## config.mk

```make
export PLATFORM = asap7
export DESIGN_NAME = clock_set_ctrl
export DESIGN_NICKNAME = d
export VERILOG_FILES = /design/src/rtl/clock_ctrl_pkg.sv /design/src/rtl/key_repeat.sv /design/src/rtl/clock_set_ctrl.sv
export SDC_FILE = /design/constraint.sdc
export NUM_CORES = 1
export LEC_CHECK = 0
export BUFFER_PORTS_ARGS = -buffer_cell BUFx2_ASAP7_75t_R
export CAP_MARGIN = 15
export CORE_MARGIN = 0.75
export CORE_UTILIZATION = 55
export CORNER = BC
export CTS_CLUSTER_SIZE = 8
export DETAILED_ROUTE_END_ITERATION = 8
export MAX_ROUTING_LAYER = M5
export PLACE_DENSITY = 0.72
export SKIP_LAST_GASP = 1
export SYNTH_ARGS = -nofsm -noshare
export SYNTH_HDL_FRONTEND = slang
export SYNTH_HIERARCHICAL = 1
export SYNTH_MINIMUM_KEEP_SIZE = 0
export SYNTH_SLANG_ARGS = --single-unit
```

## constraint.sdc

```tcl
# times in ps, capacitances in fF
create_clock -name clk -period 745 [get_ports clk]
set_input_delay 37.25 -clock clk [delete_from_list [all_inputs] [get_ports clk]]
set_output_delay 37.25 -clock clk [all_outputs]
set_load 5 [all_outputs]
```

## src/rtl/clock_ctrl_pkg.sv

```systemverilog
// Shared types and constants for the digital clock time-setting controller.
// State encoding and blank-mask digit positions.
package clock_ctrl_pkg;

   typedef enum logic [1:0] {
      RUN   = 2'd0,
      SET_H = 2'd1,
      SET_M = 2'd2
   } state_t;

   localparam int DIG_SU = 0;
   localparam int DIG_ST = 1;
   localparam int DIG_MU = 2;
   localparam int DIG_MT = 3;
   localparam int DIG_HU = 4;
   localparam int DIG_HT = 5;

   function automatic logic [5:0] blank_mask(input state_t s, input logic ph);
      logic [5:0] m;
      m = '0;
      case (s)
         SET_H: begin
            m[DIG_HT] = ph;
            m[DIG_HU] = ph;
         end
         SET_M: begin
            m[DIG_MT] = ph;
            m[DIG_MU] = ph;
         end
         default: m = '0;
      endcase
      // seconds digits never blink
      m[DIG_ST] = 1'b0;
      m[DIG_SU] = 1'b0;
      return m;
   endfunction

endpackage

```

## src/rtl/key_repeat.sv

```systemverilog
// Key edge detector with hold-to-repeat; pulse is combinational from
// registered state so the parent can register it as its strobe.
module key_repeat #(
   parameter int REPEAT_DLY = 25_000_000,
   parameter int REPEAT_PER = 5_000_000
) (
   input  logic clk,
   input  logic rst,
   input  logic en,
   input  logic lvl,
   input  logic clr,
   output logic pulse
);

   localparam int MAXC = (REPEAT_DLY > REPEAT_PER) ? REPEAT_DLY : REPEAT_PER;
   localparam int CW = $clog2(MAXC + 1);
   localparam logic [CW-1:0] LIM_D = CW'(REPEAT_DLY - 1);
   localparam logic [CW-1:0] LIM_P = CW'(REPEAT_PER - 1);
   localparam logic [CW-1:0] SAT = CW'(MAXC);

   logic          s;
   logic          h;
   logic          armed;
   logic          first;
   logic [CW-1:0] cnt;
   logic          rise;
   logic          hit;

   always_comb begin
      rise  = s & ~h;
      hit   = armed & s & (cnt == (first ? LIM_D : LIM_P));
      pulse = en & ~clr & (rise | hit);
   end

   always_ff @(posedge clk) begin
      if (rst) begin
         s     <= 1'b0;
         h     <= 1'b0;
         armed <= 1'b0;
         first <= 1'b0;
         cnt   <= '0;
      end else begin
         s <= lvl;
         h <= s;
         if (!en || clr || !s) begin
            armed <= 1'b0;
            first <= 1'b0;
            cnt   <= '0;
         end else if (pulse) begin
            armed <= 1'b1;
            first <= rise;
            cnt   <= '0;
         end else if (armed && cnt != SAT) begin
            cnt <= cnt + 1'b1;
         end
      end
   end

endmodule

```

## src/rtl/clock_set_ctrl.sv

```systemverilog
// Time-setting controller: run/set FSM, increment strobes, blink and timeout.
// Sits between the key debouncers and the counter/scan datapath.
module clock_set_ctrl
   import clock_ctrl_pkg::*;
#(
   parameter int REPEAT_DLY = 25_000_000,
   parameter int REPEAT_PER = 5_000_000,
   parameter int BLINK_HALF = 12_500_000,
   parameter int TIMEOUT_S  = 10
) (
   input  logic       clk,
   input  logic       rst,
   input  logic       mode_lvl,
   input  logic       inc_lvl,
   input  logic       tick_1hz,
   output logic       sec_en,
   output logic       inc_h,
   output logic       inc_m,
   output logic       clr_s,
   output logic [1:0] mode,
   output logic [5:0] blank
);

   localparam int TW = $clog2(TIMEOUT_S + 1);
   localparam int BW = (BLINK_HALF > 1) ? $clog2(BLINK_HALF) : 1;

   state_t        state;
   state_t        nxt;
   logic          m_s;
   logic          m_h;
   logic          mode_rise;
   logic          en;
   logic          tmo;
   logic          chg;
   logic          pulse;
   logic          phase;
   logic          ph_n;
   logic [BW-1:0] bcnt;
   logic [BW-1:0] bc_n;
   logic [TW-1:0] tcnt;

   always_comb begin
      mode_rise = m_s & ~m_h;
      en = (state == SET_H) || (state == SET_M);
      // a strobe in flight counts as key activity
      tmo = en & tick_1hz & ~mode_rise & ~(inc_h | inc_m)
          & (tcnt == TW'(TIMEOUT_S - 1));
      nxt = state;
      if (mode_rise) begin
         case (state)
            RUN:     nxt = SET_H;
            SET_H:   nxt = SET_M;
            default: nxt = RUN;
         endcase
      end else if (tmo || !en) begin
         nxt = RUN;
      end
      chg = (nxt != state);
   end

   always_comb begin
      ph_n = phase;
      bc_n = bcnt + 1'b1;
      if (chg || pulse) begin
         ph_n = 1'b0;
         bc_n = '0;
      end else if (bcnt == BW'(BLINK_HALF - 1)) begin
         ph_n = ~phase;
         bc_n = '0;
      end
   end

   key_repeat #(
      .REPEAT_DLY(REPEAT_DLY),
      .REPEAT_PER(REPEAT_PER)
   ) u_inc (
      .clk  (clk),
      .rst  (rst),
      .en   (en),
      .lvl  (inc_lvl),
      .clr  (chg),
      .pulse(pulse)
   );

   always_ff @(posedge clk) begin
      if (rst) begin
         state <= RUN;
         m_s   <= 1'b0;
         m_h   <= 1'b0;
         inc_h <= 1'b0;
         inc_m <= 1'b0;
         clr_s <= 1'b0;
         blank <= '0;
         phase <= 1'b0;
         bcnt  <= '0;
         tcnt  <= '0;
      end else begin
         m_s   <= mode_lvl;
         m_h   <= m_s;
         state <= nxt;
         inc_h <= pulse & (state == SET_H);
         inc_m <= pulse & (state == SET_M);
         clr_s <= mode_rise & (state == SET_M);
         phase <= ph_n;
         bcnt  <= bc_n;
         blank <= blank_mask(nxt, ph_n);
         if (!en || chg || inc_h || inc_m)
            tcnt <= '0;
         else if (tick_1hz)
            tcnt <= tcnt + 1'b1;
      end
   end

   assign mode   = state;
   assign sec_en = tick_1hz & (state == RUN);

endmodule

```

# Yosys cells after proc, flatten, opt, wreduce, memory -nomap -nowiden
# Index checks and enable logic that the tools add are counted.
[op_classes]
n_mux = 6
bitwise_logic = 24
addsub = 3
eq_ne = 9
n_reduce_logical = 17
[ops]
columns = ["operator", "count"]
rows = [
  ["adder 25 x 1 -> 25 bit (second input constant)", 1],
  ["== test 25 bit", 1],
  ["two-way mux 25 bit", 1],
  ["inequality test 25 bit (second input constant)", 1],
  ["adder 24 x 1 -> 24 bit (second input constant)", 1],
  ["== test 24 bit (second input constant)", 1],
  ["AND 1 bit", 14],
  ["NOT 1 bit", 8],
  ["OR reduction 2 bit", 4],
  ["logical OR 1 bit", 7],
  ["OR reduction 3 bit", 2],
  ["adder 4 x 1 -> 4 bit (second input constant)", 1],
  ["== test 2 x 1 -> 1 bit (second input constant)", 2],
  ["== test 2 bit (second input constant)", 2],
  ["== test 4 bit (second input constant)", 1],
  ["two-way mux 2 bit", 2],
  ["one-hot mux 2 bit (2 select lines)", 1],
  ["zero test 1 bit", 2],
  ["zero test 2 bit", 1],
  ["two-way mux 1 bit", 2],
  ["inequality test 2 bit", 1],
  ["bitwise OR 1 bit", 2],
  ["logical AND 1 bit", 1],
]
[totals]
input_bits = 5
output_inout_bits = 12
word_cells = 76
ff_bits = 69

# Logic depth before layout (Yosys ltp)
[depth]
ltp_word = 15
mapped_depth = 11
depth_no_buf = 8

# Hierarchy
# Netlist, hierarchy kept.
[modules_own_cells]
columns = ["mod", "area_each_um2", "seq_area_each_um2", "cells_per_inst", "n_inst"]
rows = [
  ["clock_set_ctrl", 25.850, 11.081, 188, 1],
  ["key_repeat", 21.083, 8.456, 163, 1],
]

# Least setup slack after synthesis
# OpenSTA, ideal clock, no wires.
[synth_path]
kind = "register -> register"
startpoint = "reg u_inc.cnt[4]"
endpoint = "reg bcnt[18]"
setup_time_ps = 6.3
arrival_ps = 259.9
t_required_ps = 738.7
setup_slack_ps = 478.8
path_stages_with_launch = 11
cell_sequence = "DFFHQNx1 -> OR5x1 -> OR2x2 -> OR4x1 -> OA21x2 -> BUFx3 -> BUFx3 -> NOR2x1 -> NOR3x2 -> BUFx3 -> AND2x2"
[synth_between]
elab_chain_cells = 6
[synth_lines]
columns = ["item", "line", "source"]
rows = [
  ["from (decl)", "key_repeat.sv:25", "logic [CW-1:0] cnt;"],
  ["from (signal assigned)", "key_repeat.sv:54", "cnt <= cnt + 1'b1;"],
  ["== test 25 bit", "key_repeat.sv:31", "hit = armed & s & (cnt == (first ? LIM_D : LIM_P));"],
  ["AND 1 bit", "key_repeat.sv:31", ""],
  ["bitwise OR 1 bit", "key_repeat.sv:32", "pulse = en & ~clr & (rise | hit);"],
  ["AND 1 bit", "key_repeat.sv:32", ""],
  ["via pulse", "clock_set_ctrl.sv:35", "logic pulse;"],
  ["logical OR 1 bit", "clock_set_ctrl.sv:64", "if (chg || pulse) begin"],
  ["OR reduction 3 bit (no line)", "--", ""],
  ["to (signal assigned)", "clock_set_ctrl.sv:105", "bcnt <= bc_n;"],
  ["to (decl)", "clock_set_ctrl.sv:38", "logic [BW-1:0] bcnt;"],
]
# The timed path passes the listed nets, and every way through them passes these cells.
# A chain may end at the register's enable or synchronous reset.

# Worst setup path after layout
[layout_path]
startpoint = "reg u_inc.cnt[4]"
endpoint = "reg bcnt[15]"
# The elaborated chain is that of the path after synthesis.

==> results by group <==
Synthesis
  • Post-synth cell types: 38
  • Synth Area per Inst: between 0.1 and 0.15 sq um
  • Post-Syn Area: 46.9 sq um
  • Synth area leaders: DFFHQNx1, NAND2x1, AND4x1, AND3x1, OR3x1
  • Ys Warns: 33
  • Simple-Gate Fraction of Synth Area: 38.6%
  • Post-synth top cells: DFFHQNx1, INVx1, NAND2x1, AND3x1, AND4x1
  • Sequential share of the synthesized area: between 40% and 50%
  • Largest family of logic cells by synthesized area: simple AND/OR/NAND/NOR gates
  • Synth area leader: DFFHQNx1
  • Post-synthesis compound-gate area fraction: 7.70%
  • Yosys top cell area share: 41.6%
  • Area share of fa/ha/maj cells after synthesis: 0%
  • Ys async rst share: 0%
  • Most common cell in the synthesized netlist: DFFHQNx1
  • XOR/XNOR Fraction of Synth Area: under 10%
  • Cells after Synth: 351
  • #FFs+latches synth: 67
  • Top_reg_cell synth: DFFHQNx1

Timing
  • Number of hold violations in the final report: 0
  • Max Clk Rate: about 3.2 GHz
  • Clock skew: 4.14 ps
  • RSZ-0062 raised after global routing: false
  • Endpoints failing setup: 0
  • Worst-Margin Slew: 132 ps
  • Tmin final: 310 ps
  • Max_slew headroom: between 50% and 60%
  • Final worst slack: 435 ps
  • Slew Limit Fails: 0
  • Setup TNS: 0 ps
  • Final Cycle Share: roughly two fifths

Critical path
  • CP Class: register to register
  • Reg2reg start: u_inc/cnt[4]$_SDFFE_PP0P_
  • Critical path required time: 789 ps
  • Worst r2r path cells: 7
  • RR Endpoint: bcnt[15]$_SDFF_PP0_
  • Critical Path Sink Type: register
  • Worst setup SP type: register
  • R2R Setup Slk: 435 ps
  • Worst setup startpoint: u_inc/cnt[4]$_SDFFE_PP0P_
  • Crit path DAT: 354 ps
  • Crit path to: bcnt[15]$_SDFF_PP0_
  • CP max FO: 27

Min path
  • Worst hold path type: input port to register

Drt
  • Vias: just over 3000
  • Drt pass-1 iters: 2
  • Final wirelength: 691 um
  • DR vias/cell: 7.00
  • 1st-iter DRT viols: 91
  • Remaining DRCs: 0
  • Routed Antenna Nets: 0
  • Wire length per cell: ~1.6 um

Clocking
  • Setup Fix Bufs, Post-CTS: 0
  • Clock sink count: 67
  • H-tree levels: 3
  • Skew-Pair Late Insertion Delay: between 40 and 50 ps
  • Cts hold-fix bufs: 2
  • Num CTS Buffers: 9
  • CTS Buffer Depth: 2
  • Clock slew seen by the registers of the worst setup and hold paths: approximately 26 ps
  • CTS tree: built
  • # resized after CTS: 0
  • Clock Root Buffer: BUFx2

Die
  • Initial Utilization: 57.4%
  • Die Wd: 10.7 um
  • Die height: 10.7 um
  • Core Region: about 82 sq um
  • I/O pins: 17
  • Rows: 33
  • Die ar.: 115 sq um

Status
  • Status: completed

Placement
  • Inst Count DP: 414
  • Placed instance area: 48.3 sq um
  • Post-DP HPWL: 483 um
  • Buffers added on ports: 14
  • Dpl ws: 437 ps
  • GPL Wtd Cong: 0.570

Finish
  • Share of cells above drive strength 1: 27.0%
  • Number of nets in the layout: 366
  • Synthesis-to-finish area growth: 6.90%
  • Fin cells: 432
  • Design area: 50.2 sq um
  • Number of diodes: 0
  • Post-layout util: 61.3%

Pwr
  • Internal power: ~0.19 mW
  • Combinational share of power: 4.5%
  • Sw Ratio: 23.5%
  • P_leak: 30.4 nW
  • Clock power share: around two fifths
  • Peak VDD IR: 1.23 mV
  • Net Switching: 0.0586 mW
  • Seq pwr share: 55.1%
  • Pwr/cell area: about 5000 mW/mm^2

GRT
  • Grt ovf: 0
  • Global-route usage over all layers: 10.2%
  • Pin count of the biggest net entering global routing: 28
  • Vias in the first global route: ~2800
  • First-pass GRT wire length: between 1 and 1.5 mm

Flow run
  • Max-cap violation count: 0
==> cell type report <==
cell class	count	area, sq um
clock buffer	14	1.59
clock inverter	2	0.146
fill	443	31.6
inverter	35	1.56
multi-input combinational	230	24.2
sequential	67	19.5
tap	66	1.92
tie	2	0.0875
timing repair buffer	16	1.17
==> per-layer routing <==
metal | track usage (%) | vias to the layer above | routed length, um
M4 | 2.22 | 17 | 40
M5 | 2.31 | 0 | 17
M1 | - | 1244 | -
M3 | 15.1 | 124 | 335
M2 | 18.8 | 1640 | 297
M6 | - | 0 | 0
M7 | - | - | 0
==> flip-flops by register name (all words and copies together), names as in the netlist, 2 cells and up <==
| signal | flops |
|---|---|
| mode | 2 |
| blank | 2 |
| u_inc/cnt | 25 |
| bcnt | 24 |
| tcnt | 4 |
==> worst min-delay path by stage <==
stage | from | endpoint | cells past startpoint
2_1_floorplan | rst | m_h$_SDFF_PP0_ | 1
3_3_place_gp | u_inc/s$_SDFF_PP0_ | u_inc/h$_SDFF_PP0_ | 1
3_5_place_dp | u_inc/s$_SDFF_PP0_ | u_inc/h$_SDFF_PP0_ | 1
4_1_cts | rst | m_h$_SDFF_PP0_ | 2
5_1_grt | rst | m_h$_SDFF_PP0_ | 2
6_report | rst | m_h$_SDFF_PP0_ | 2
==> stage by stage <==
step                hold slack, ps  total power [mW]
floorplan                     32.5             0.154
detailed placement            42.6             0.154
global route                  2.44             0.255
global placement              42.5             0.154
finish                        3.47             0.250
CTS                           3.18             0.250
==> logic make-up after synthesis <==
logic type	count (synthesis)
buffers and inverters	53
XOR/XNOR	15
other	1
flip-flops	67
AO/OA/AOI/OAI	30
AND/OR/NAND/NOR	185
==> power by group through the flow <==
stage	logic (mW)	registers, mW	clock network, mW
2_1_floorplan	0.0116	0.142	0
3_3_place_gp	0.0109	0.143	0
3_5_place_dp	0.0110	0.143	0
4_1_cts	0.0112	0.138	0.102
5_1_grt	0.0117	0.138	0.105
6_report	0.0112	0.138	0.101
==> placed cells by master (no fill, tap or decap), drive strengths merged <==
master,Yosys,final
AO22,1,1
OAI21,11,11
AO221,2,2
OR2,15,15
AO21,2,2
XOR2,9,9
XNOR2,6,6
OA21,5,5
AND4,26,26
AO31,1,1
OR4,17,17
NOR2,9,9
AOI211,1,1
DFFHQN,67,67
BUF,18,30
OA211,4,4
NAND2,29,29
AND5,3,3
AND2,17,17
INV,35,37
OR3,26,26
TIELO,1,2
OR5,11,11
NAND3,2,2
AOI21,3,3
NOR3,3,3
AND3,27,27
==> critical path, cell delays in order (launching register included) <==
cell and delay, ps:
DFFHQNx1 52, OR5x1 44, OR2x2 20, OR4x1 25, OA21x2 45, NOR2x1 32
NOR3x2 38, OA211x2 44
(Power assumes the default switching activity.)
